## config.mk

```make
export PLATFORM = ihp-sg13g2
export DESIGN_NAME = eq_serial_ctrl
export DESIGN_NICKNAME = d
export VERILOG_FILES = /design/src/rtl/eq_serial_ctrl.sv
export SDC_FILE = /design/constraint.sdc
export NUM_CORES = 1
export LEC_CHECK = 0
export CORE_AREA = 20 20 83 86
export DETAILED_ROUTE_END_ITERATION = 10
export DIE_AREA = 0 0 103 106
export DONT_BUFFER_PORTS = 1
export HOLD_SLACK_MARGIN = 0.08
export PLACE_DENSITY_LB_ADDON = 0.3
export SYNTH_ARGS = -nofsm -noshare
export SYNTH_HDL_FRONTEND = slang
export SYNTH_SLANG_ARGS = --single-unit
```

## constraint.sdc

```tcl
create_clock -name clk -period 1.5 [get_ports clk]
set_input_delay 0.15 -clock clk [delete_from_list [all_inputs] [get_ports clk]]
set_output_delay 0.15 -clock clk [all_outputs]
set_load 0.03 [all_outputs]
```

## src/rtl/eq_serial_ctrl.sv

```systemverilog
// -----------------------------------------------------------------------------
// eq_serial_ctrl
//
// Bit-serial word comparator controller. It drives one external 1-bit
// equality cell (s = ~(x ^ y)) with one bit-pair per clock, LSB first. It
// folds the returned s bits into a word-level equal flag and reports the
// result with a one-cycle done pulse. One small cell can therefore compare
// operands of any width.
//
// Parameters:
//   WIDTH  operand width in bits (1..64)
//
// Ports:
//   clk    system clock, rising edge
//   rst    asynchronous active-high reset
//   start  comparison request, only sampled while idle
//   a, b   operands, captured on the edge that accepts start
//   eq_x   bit of A presented to the cell's x input
//   eq_y   bit of B presented to the cell's y input
//   eq_s   cell result for the current eq_x/eq_y pair
//   busy   high while a comparison is in flight (SHIFT or DONE)
//   done   one-cycle pulse when equal is valid
//   equal  result, 1 when a == b; held until the next accepted start
//
// Build option:
//   EQ_SERIAL_EARLY_EXIT_EN  when defined, the first mismatching bit ends
//                            the comparison immediately instead of
//                            scanning all WIDTH bits.
// -----------------------------------------------------------------------------
module eq_serial_ctrl #(
    parameter int WIDTH = 8
) (
    input  logic             clk,
    input  logic             rst,
    input  logic             start,
    input  logic [WIDTH-1:0] a,
    input  logic [WIDTH-1:0] b,
    output logic             eq_x,
    output logic             eq_y,
    input  logic             eq_s,
    output logic             busy,
    output logic             done,
    output logic             equal
);

    localparam int CW = $clog2(WIDTH + 1);

    typedef enum logic [1:0] {
        IDLE  = 2'd0,
        SHIFT = 2'd1,
        DONE  = 2'd2
    } state_t;

    state_t           state;
    state_t           state_nxt;
    logic [WIDTH-1:0] sa;
    logic [WIDTH-1:0] sb;
    logic [CW-1:0]    cnt;
    logic             acc;
    logic             finish;

    // State register
    always_ff @(posedge clk or posedge rst) begin
        if (rst) begin
            state <= IDLE;
        end else begin
            state <= state_nxt;
        end
    end

    // Next state and outputs. eq_x/eq_y come only from the shift registers,
    // so nothing combinational leaks from a/b to the cell.
    always_comb begin
        state_nxt = state;
        eq_x      = 1'b0;
        eq_y      = 1'b0;
        busy      = 1'b0;
        done      = 1'b0;
        finish    = 1'b0;
        case (state)
            IDLE: begin
                if (start) begin
                    state_nxt = SHIFT;
                end
            end
            SHIFT: begin
                busy = 1'b1;
                eq_x = sa[0];
                eq_y = sb[0];
`ifdef EQ_SERIAL_EARLY_EXIT_EN
                // A single mismatch already decides the result.
                finish = (cnt == CW'(WIDTH - 1)) || !eq_s;
`else
                finish = (cnt == CW'(WIDTH - 1));
`endif
                if (finish) begin
                    state_nxt = DONE;
                end
            end
            DONE: begin
                busy      = 1'b1;
                done      = 1'b1;
                state_nxt = IDLE;
            end
            default: begin
                state_nxt = IDLE;
            end
        endcase
    end

    // Operand shifters, bit counter and result accumulation. eq_s is only
    // looked at in SHIFT, so junk on it at other times cannot reach equal.
    always_ff @(posedge clk or posedge rst) begin
        if (rst) begin
            sa    <= '0;
            sb    <= '0;
            cnt   <= '0;
            acc   <= 1'b1;
            equal <= 1'b0;
        end else begin
            case (state)
                IDLE: begin
                    if (start) begin
                        sa    <= a;
                        sb    <= b;
                        cnt   <= '0;
                        acc   <= 1'b1;
                        equal <= 1'b0;
                    end
                end
                SHIFT: begin
                    acc <= acc & eq_s;
                    sa  <= sa >> 1;
                    sb  <= sb >> 1;
                    cnt <= cnt + CW'(1);
                    if (finish) begin
                        equal <= acc & eq_s;
                    end
                end
                default: begin
                end
            endcase
        end
    end

endmodule

```

==> flow_summary_export.csv, run 1 <==
group,metric,value,unit
detailed_routing,drt_iter0_drc,20,
cts,tritoncts,"done",
logic_synthesis,syn_inst,105,
placement,hpwlAfterDp,2580,um
worst_setup_path,reg2reg_depth,5,
worst_hold_path,min_path_type,"in2reg",
timing,fin_crit_sh,84.6,%
worst_setup_path,cp-start-kind,"flip-flop",
detailed_routing,ant_nets,0,
cts,cts_buffers,5,
cts,clockBufferDepth,2,
layout,final_cells,114,
worst_setup_path,crit_type,"reg2out",
cts,cts_setup_buffers,0,
placement,placedCellCount,109,
layout,n_antenna_cell,0,
cts,cts_root_buf,"buf_2",
cts,clk_latency,0.20,ns
timing,slew_viol_final,0,
logic_synthesis,synth_cell_type_count,24,
timing,setup_viol,0,
timing,fin_setup_tns,0,ns
worst_hold_path,hold_start,"b[7]",
cts,cts.sinks,24,
worst_setup_path,timing.rr.end,"sa[2]$_DFFE_PP0P_",
layout,area_growth,-1.82,%
timing,rsz0062_at_grt,"no",
placement,gp_congestion,0.508,
timing,fmax,788,MHz
global_routing,grt_pass1_vias,838,
cts,ctsHoldBuffers,0,
detailed_routing,wl,3230,um
cts,ctsResizeCount,0,
cts,htree_levels,2,
cts,clkTransAtPathRegs,0.07,ns
timing,finalHoldViolCount,0,
floorplan,die_w,103,um
power_and_ir_drop,power.density,987,nW/um2
global_routing,antenna_found_initial,0,
logic_synthesis,synth_top_area_cell,"dfrbpq_1",
floorplan,core.rowCount,16,
timing,period_minus_slack,1.27,ns
layout,layout_common_cells,"24 x dfrbpq_1, 22 x mux2_1, 10 x o21ai_1, 10 x buf_1, 7 x mux2_2",
timing,drv_fanout,0,
worst_hold_path,hold_depth,2,
timing,tightest_slew,0.239,ns
logic_synthesis,syn_area,2300,um2
timing,relSlewSlack,90.5,%
detailed_routing,post-route-drc-count,0,
floorplan,initial_core_util,60.8,%
detailed_routing,avgViaCountPerCell,6.44,
worst_setup_path,r2r_start,"state[0]$_DFFE_PP0P_",
global_routing,grt_max_degree,9,
layout,fin_nets,136,
timing,finClkSkew,0.00880,ns
global_routing,grt_usage,4.60,%
logic_synthesis,synth_top_cell_area_share,51.2,%
floorplan,io_pins,25,
detailed_routing,drt_first_pass_iters,4,
placement,portBuffers,0,
worst_setup_path,endpoint_kind,"primary output",
layout,final_common_cell,"dfrbpq_1",
detailed_routing,wl_per_cell,28.3,um
floorplan,die_h,106,um
run,drv_cap,0,
power_and_ir_drop,p_leak,106,nW
logic_synthesis,ys_seq_area_share,51.2,%
global_routing,grt_pass1_wl,5230,um
layout,drive_gt1_share,12.3,%
worst_setup_path,rrSetupSlack,0.37,ns
logic_synthesis,ys_seq_elements,24,
run_status,status,"complete, no violations",
worst_setup_path,cp.required,1.35,ns
logic_synthesis,synth_area_leaders,"dfrbpq_1 51%, mux2_1 17%, mux2_2 6.1%",
floorplan,tap_cells,0,
logic_synthesis,synth_nets,125,
floorplan,die_area,10900,um2
floorplan,coreArea,3770,um2
detailed_routing,vias,734,
logic_synthesis,yosys_warnings,1,
worst_setup_path,arrival,1.12,ns
worst_hold_path,whs_endpoint,"sb[7]$_DFFE_PP0P_",
logic_synthesis,synth.avg_cell_area,21.9,um2
power_and_ir_drop,worst_ir_drop_vdd,7050,uV
worst_setup_path,cp_max_fo,8,
global_routing,grt.overflow.total,0,
==> per-layer routing <==
metal / GRT usage [%] / vias up / routed length [um]
Metal5: 0 / - / 0
Metal3: 8.49 / 9 / 1680
Metal4: 0 / 0 / 54
Metal2: 10.1 / 323 / 1490
Metal1: - / 402 / -
==> Yosys cell counts, drive strengths merged <==
| library cell | count |
|---|---|
| a22oi | 2 |
| xnor2 | 1 |
| nand3 | 6 |
| buf | 6 |
| o21ai | 10 |
| a21oi | 1 |
| a21o | 1 |
| inv | 5 |
| nand3b | 1 |
| nor2 | 3 |
| dfrbpq | 24 |
| nand2 | 2 |
| mux2 | 29 |
| nand2b | 2 |
| and2 | 3 |
| nor2b | 6 |
| or4 | 1 |
| or2 | 2 |
==> worst max-delay path, cell delays in order, from the launching register on <==
cell and delay, ns:
dfrbpq_1 0.22, buf_1 0.18, nor2b_1 0.28, and2_1 0.24
==> through the flow <==
| step | total power, mW | area (um2) | hold slack [ns] | util, % | setup slack, ns |
|---|---|---|---|---|---|
| after floorplan | 2.05 | 2300 | 0.273 | - | 0.499 |
| after global placement | 2.04 | 2210 | 0.293 | 58.5 | 0.447 |
| after detailed placement | 2.06 | 2210 | 0.303 | 58.5 | 0.399 |
| after CTS | 2.24 | 2250 | 0.0925 | 59.7 | 0.206 |
| after global routing | 2.35 | 2250 | 0.0987 | 59.7 | 0.128 |
| final | 2.22 | 2250 | 0.101 | 59.7 | 0.232 |
==> cell families after synthesis <==
logic type | count (synthesis) | share of synthesized area [%]
mux | 29 | 23.5
simple gates | 26 | 10.7
flops | 24 | 51.2
compound gates | 14 | 5.85
buf+inv | 11 | 8.14
xor+xnor | 1 | 0.632
==> worst max path at each step <==
stage | cells after the start | slack (ns) | endpoint | startpoint
6_report | 3 | 0.23 | eq_y | state[0]$_DFFE_PP0P_
5_1_grt | 3 | 0.13 | eq_y | state[0]$_DFFE_PP0P_
4_1_cts | 3 | 0.21 | eq_y | state[0]$_DFFE_PP0P_
3_5_place_dp | 5 | 0.40 | sb[6]$_DFFE_PP0P_ | state[0]$_DFFE_PP0P_
3_3_place_gp | 5 | 0.45 | sb[6]$_DFFE_PP0P_ | state[0]$_DFFE_PP0P_
2_1_floorplan | 3 | 0.50 | busy | state[1]$_DFFE_PP0P_
==> power breakdown <==
group          internal (mW)  switching [mW]
Clock                 0.0668           0.124
Combinational          0.419           0.270
Sequential              1.22           0.119
==> state kept, by name, summed over array words and instances, names as in the netlist <==
| name | count |
|---|---|
| acc | 1 |
| cnt | 4 |
| equal | 1 |
| sa | 8 |
| sb | 8 |
| state | 2 |
==> cell type report <==
| type | instances | area [um2] |
|---|---|---|
| clock buffers | 5 | 45.4 |
| fillers | 199 | 1520 |
| inverters | 5 | 27.2 |
| multi-input cells | 70 | 933 |
| flip-flops and latches | 24 | 1180 |
| repair buffers | 10 | 72.6 |
Power figures use the tool's default switching activity.
==> inputs of run 2 (changes only) <==
Clock period 1.5 ns to 1.2 ns, I/O delays scaled along.
==> run 2 against run 1 <==
Combinational power is 29% higher. Sequential share of layout area is 0.79 points lower. Largest cell class unchanged. Hold slack better by 0.0015 ns. Sequential power is 26% higher. Via count is 4.9% higher. Largest power group unchanged. Highest routed layer unchanged. Clock skew hardly changed. Global-route usage is 0.13 points higher.
==> flow_summary_export.csv, run 2 (synthesized netlist as in run 1, its figures left out) <==
group,metric,value,unit
cts,clkTransAtPathRegs,0.07,ns
power_and_ir_drop,power.density,1230,nW/um2
floorplan,io_pins,25,
detailed_routing,post-route-drc-count,0,
cts,cts_root_buf,"buf_2",
power_and_ir_drop,power,2.82,mW
timing,rsz0062_at_grt,"no",
layout,n_antenna_cell,0,
worst_hold_path,whs_endpoint,"acc$_DFFE_PP1P_",
layout,area_growth,-0.316,%
cts,cts_buffers,5,
power_and_ir_drop,netSwitchingPower,0.676,mW
floorplan,tap_cells,0,
power_and_ir_drop,power.internal,2.14,mW
timing,worst_slack,0.116,ns
floorplan,die_h,106,um
placement,hpwlAfterDp,2790,um
global_routing,grt.overflow.total,0,
floorplan,coreArea,3770,um2
global_routing,grt_pass1_wl,5420,um
floorplan,initial_core_util,60.8,%
worst_setup_path,arrival,0.96,ns
global_routing,grt_max_degree,9,
layout,fin_nets,138,
floorplan,die_w,103,um
power_and_ir_drop,worst_ir_drop_vdd,8570,uV
cts,cts.sinks,24,
run,drv_cap,0,
worst_setup_path,cp_max_fo,6,
detailed_routing,drt_first_pass_iters,3,
cts,clk_latency,0.20,ns
layout,regArea,1180,um2
worst_hold_path,hold_start,"eq_s",
timing,fin_crit_sh,90.4,%
worst_setup_path,timing.rr.end,"sb[4]$_DFFE_PP0P_",
timing,tightest_slew,0.252,ns
timing,period_minus_slack,1.08,ns
detailed_routing,drt_iter0_drc,29,
timing,fin_setup_tns,0,ns
detailed_routing,ant_nets,0,
layout,nFillCells,188,
worst_setup_path,endpoint_kind,"primary output",
cts,ctsResizeCount,0,
layout,layout_common_cells,"24 x dfrbpq_1, 22 x mux2_1, 10 x o21ai_1",
detailed_routing,avgViaCountPerCell,6.64,
floorplan,core.rowCount,16,
power_and_ir_drop,p_comb_share,31.5,%
cts,tritoncts,"done",
worst_setup_path,r2r_start,"state[0]$_DFFE_PP0P_",
worst_setup_path,cp.required,1.08,ns
power_and_ir_drop,p_leak,106,nW
floorplan,die_area,10900,um2
timing,finalHoldViolCount,0,
worst_setup_path,crit_type,"reg2out",
timing,finClkSkew,0.00842,ns
worst_hold_path,min_path_type,"in2reg",
layout,finalInstanceArea,2290,um2
layout,multi_input_area,933,um2
power_and_ir_drop,pwr-share-seq,59.9,%
detailed_routing,wl,3490,um
layout,reg_top3,"sa (8), sb (8), cnt (4)",
power_and_ir_drop,netSwitchingFraction,24.0,%
timing,drv_fanout,0,
worst_hold_path,hold_depth,3,
layout,final_common_cell,"dfrbpq_1",
global_routing,antenna_found_initial,0,
cts,clockBufferDepth,2,
placement,gp_congestion,0.513,
power_and_ir_drop,clkPwrFrac,8.7,%
layout,drive_gt1_share,12.9,%
cts,htree_levels,2,
timing,slew_viol_final,0,
worst_setup_path,rrSetupSlack,0.14,ns
worst_setup_path,cp-start-kind,"flip-flop",
timing,fmax,922,MHz
worst_setup_path,reg2reg_depth,4,
detailed_routing,vias,770,
timing,relSlewSlack,89.9,%
run_status,status,"complete, no violations",
global_routing,grt_usage,4.73,%
detailed_routing,wl_per_cell,30.1,um
placement,placed_area,2210,um2
placement,dp_slack,0.165,ns
timing,setup_viol,0,
placement,portBuffers,0,
global_routing,grt_pass1_vias,839,
[run 2: cell count changes in the layout (fill, tap and decap cells not counted), sizes merged]
| cell | before | now |
|---|---|---|
| dlygate4sd3 | 0 | 2 |
[run 2: how the worst max path moves through the flow]
stage | startpoint | end | slack, ns | cells past startpoint
final | state[0]$_DFFE_PP0P_ | eq_y | 0.12 | 2
after global routing | state[0]$_DFFE_PP0P_ | eq_x | 0.02 | 2
after CTS | state[0]$_DFFE_PP0P_ | eq_y | 0.10 | 2
after detailed placement | state[0]$_DFFE_PP0P_ | sb[2]$_DFFE_PP0P_ | 0.16 | 4
after global placement | state[0]$_DFFE_PP0P_ | sb[5]$_DFFE_PP0P_ | 0.20 | 4
after floorplan | state[1]$_DFFE_PP0P_ | busy | 0.23 | 3
[run 2: timing repair]
item / in CTS / in global routing
hold endpoints to repair: 2 / 0
setup buffers: 0 / 0
hold buffers: 2 / 0
[run 2: final cells by class]
class	instances	share of cell area, %
inverter	5	1.19
multi-input combinational	70	40.8
sequential	24	51.4
timing repair buffer	12	4.68
clock buffer	5	1.98
[run 2: metal layers]
layer,global-route usage (%),wire (um),vias up
Metal3,7.77,1690,4
Metal4,0,9,0
Metal2,11.7,1800,358
Metal1,-,-,408
Metal5,0,0,-
[run 2: power groups by stage]
| stage | clock network [mW] | logic [mW] | registers [mW] |
|---|---|---|---|
| finish | 0.245 | 0.887 | 1.69 |
| global route | 0.267 | 0.961 | 1.71 |
| CTS | 0.245 | 0.892 | 1.69 |
| detailed placement | 0 | 0.882 | 1.71 |
| global placement | 0 | 0.857 | 1.70 |
| floorplan | 0 | 0.906 | 1.66 |
[run 2: stage by stage]
| stage | cells | hold WS (ns) | utilization (%) |
|---|---|---|---|
| final | 116 | 0.103 | 60.6 |
| after global routing | 116 | 0.0964 | 60.6 |
| after CTS | 116 | 0.103 | 60.6 |
| after detailed placement | 109 | 0.276 | 58.6 |
| after global placement | 109 | 0.271 | 58.6 |
| after floorplan | 105 | 0.268 | - |
[run 2: worst max-delay path, cell delays in order, from the launching register on]
cell      delay [ns]
dfrbpq_1        0.25
nor2b_1         0.28
and2_1          0.24
==> inputs of run 3 (changes only) <==
==> constraint.sdc (replaced) <==
create_clock -name clk -period 1.2 [get_ports clk]
set_input_delay 0.06 -clock clk [delete_from_list [all_inputs] [get_ports clk]]
set_output_delay 0.06 -clock clk [all_outputs]
set_load 0.03 [all_outputs]
==> run 3 against run 2 <==
Clock power barely moved. Flip-flop and latch count did not move. Die area stayed put. Register-to-register slack lost 0.05 ns. Via count grew 10%. Critical path depth grew 3. Final area rose by 9.5%. Non-clock buffer count rose by 13. Hold slack worse by 0.012 ns. First-iteration DRC count decreased by 28%. Highest routed layer unchanged.
==> flow_summary_export.csv, run 3 (synthesized netlist as in run 1, its figures left out) <==
group,metric,value,unit
placement,portBuffers,0,
global_routing,metal3_usage,8.10,%
layout,n_antenna_cell,0,
timing,slew_viol_final,0,
worst_setup_path,cp.required,1.29,ns
detailed_routing,drt_first_pass_iters,4,
cts,cts_root_buf,"buf_2",
placement,hpwlAfterDp,2850,um
layout,drive_gt1_share,13.2,%
worst_setup_path,cp_top_family,"buffers and inverters",
layout,finalInstanceArea,2510,um2
layout,final_common_cell,"dfrbpq_1",
layout,area_growth,9.17,%
timing,rsz0062_at_grt,"no",
layout,layout_common_cells,"24 x dfrbpq_1, 22 x mux2_1, 15 x dlygate4sd3_1",
floorplan,die_h,106,um
floorplan,initial_core_util,60.8,%
worst_setup_path,endpoint_kind,"flip-flop",
detailed_routing,vias,847,
cts,cts.sinks,24,
placement,gp_congestion,0.513,
floorplan,die_w,103,um
global_routing,grt_pass1_vias,892,
worst_setup_path,cp-start-kind,"flip-flop",
timing,fin_crit_sh,92.4,%
power_and_ir_drop,p_leak,97.4,nW
global_routing,grt.overflow.total,0,
floorplan,io_pins,25,
worst_setup_path,max_stage_delay,0.38,ns
global_routing,use_metal4,0,%
timing,setup_viol,0,
detailed_routing,wl_per_cell,29.4,um
global_routing,grt_max_degree,9,
detailed_routing,avgViaCountPerCell,6.57,
floorplan,die_area,10900,um2
cts,clockBufferDepth,2,
cts,tritoncts,"done",
cts,clkTransAtPathRegs,0.07,ns
floorplan,coreArea,3770,um2
run_status,status,"complete, no violations",
detailed_routing,drt_iter0_drc,21,
cts,htree_levels,2,
worst_setup_path,cp.buffers_inverters,2,
detailed_routing,wl,3790,um
worst_setup_path,cpMaxStageDelayCell,"dlygate4sd3_1",
layout,reg_top3,"sa (8), sb (8), cnt (4)",
detailed_routing,post-route-drc-count,0,
global_routing,grt_pass1_wl,5770,um
worst_setup_path,arrival,1.20,ns
timing,tightest_slew,0.232,ns
global_routing,grt_use_metal2,12.9,%
worst_setup_path,cp_max_fo,8,
timing,drv_fanout,0,
global_routing,busiest_layer,"Metal2",
timing,period_minus_slack,1.11,ns
floorplan,core.rowCount,16,
run,drv_cap,0,
power_and_ir_drop,worst_ir_drop_vdd,9520,uV
power_and_ir_drop,power.density,1150,nW/um2
detailed_routing,ant_nets,0,
timing,fmax,902,MHz
timing,fin_setup_tns,0,ns
layout,fin_nets,151,
worst_setup_path,path_cells,"buf_2 > nor2_1 > o21ai_1 > o21ai_1 > dlygate4sd3_1",
worst_setup_path,crit_type,"reg2reg",
global_routing,grt_usage,5.07,%
global_routing,antenna_found_initial,0,
placement,placed_area,2210,um2
floorplan,tap_cells,0,
worst_setup_path,crit_path_frequent_cell,"o21ai_1",
cts,cts_buffers,5,
cts,cts_setup_buffers,0,
cts,clk_latency,0.20,ns
timing,relSlewSlack,90.7,%
timing,finClkSkew,0.00865,ns
timing,finalHoldViolCount,0,
worst_hold_path,min_path_type,"in2reg",
## run 3: worst paths after layout
path	start	cells after the start	end	slack, ns
setup / recovery	state[1]$_DFFE_PP0P_	5	acc$_DFFE_PP1P_	0.09
hold / removal	b[0]	2	sb[0]$_DFFE_PP0P_	0.09
setup reg to reg	state[1]$_DFFE_PP0P_	5	acc$_DFFE_PP1P_	0.09
hold reg to reg	sa[5]$_DFFE_PP0P_	1	sa[5]$_DFFE_PP0P_	0.33
max in group asynchronous	rst	3	sa[0]$_DFFE_PP0P_	0.46
min in group asynchronous	rst	2	sb[3]$_DFFE_PP0P_	0.43
## run 3: routing by layer
layer	vias up	routed length [um]
Metal1	434	-
Metal2	393	1990
Metal3	20	1700
Metal4	0	96
Metal5	-	0
## run 3: timing repair
action	4_1_cts	5_1_grt
hold buffers	8	7
pin swaps	0	0
hold endpoints to repair	10	7
gates resized for setup	1	1
endpoints found under the setup margin	3	1
## run 3: final cells by class
class	instances	area (um2)
Clock buffer	5	45.4
Fill cell	171	1270
Sequential cell	24	1180
Timing Repair Buffer	25	321
Multi-Input combinational cell	70	936
Inverter	5	27.2
## run 3: metrics by stage
| step | hold WS (ns) | setup WS [ns] | util, % | cells | power (mW) |
|---|---|---|---|---|---|
| after floorplan | 0.208 | 0.289 | - | 105 | 2.56 |
| final | 0.0910 | 0.0917 | 66.4 | 129 | 2.87 |
| after detailed placement | 0.221 | 0.174 | 58.6 | 109 | 2.60 |
| after CTS | 0.0815 | 0.0270 | 63.3 | 122 | 2.86 |
| after global routing | 0.0805 | 0.0216 | 66.4 | 129 | 3.00 |
| after global placement | 0.211 | 0.210 | 58.6 | 109 | 2.56 |
## run 3: power by group
| part | total (mW) | internal, mW | switching, mW |
|---|---|---|---|
| registers | 1.69 | 1.53 | 0.162 |
| logic | 0.935 | 0.567 | 0.368 |
| clock network | 0.245 | 0.0836 | 0.162 |
| total | 2.87 | 2.18 | 0.692 |
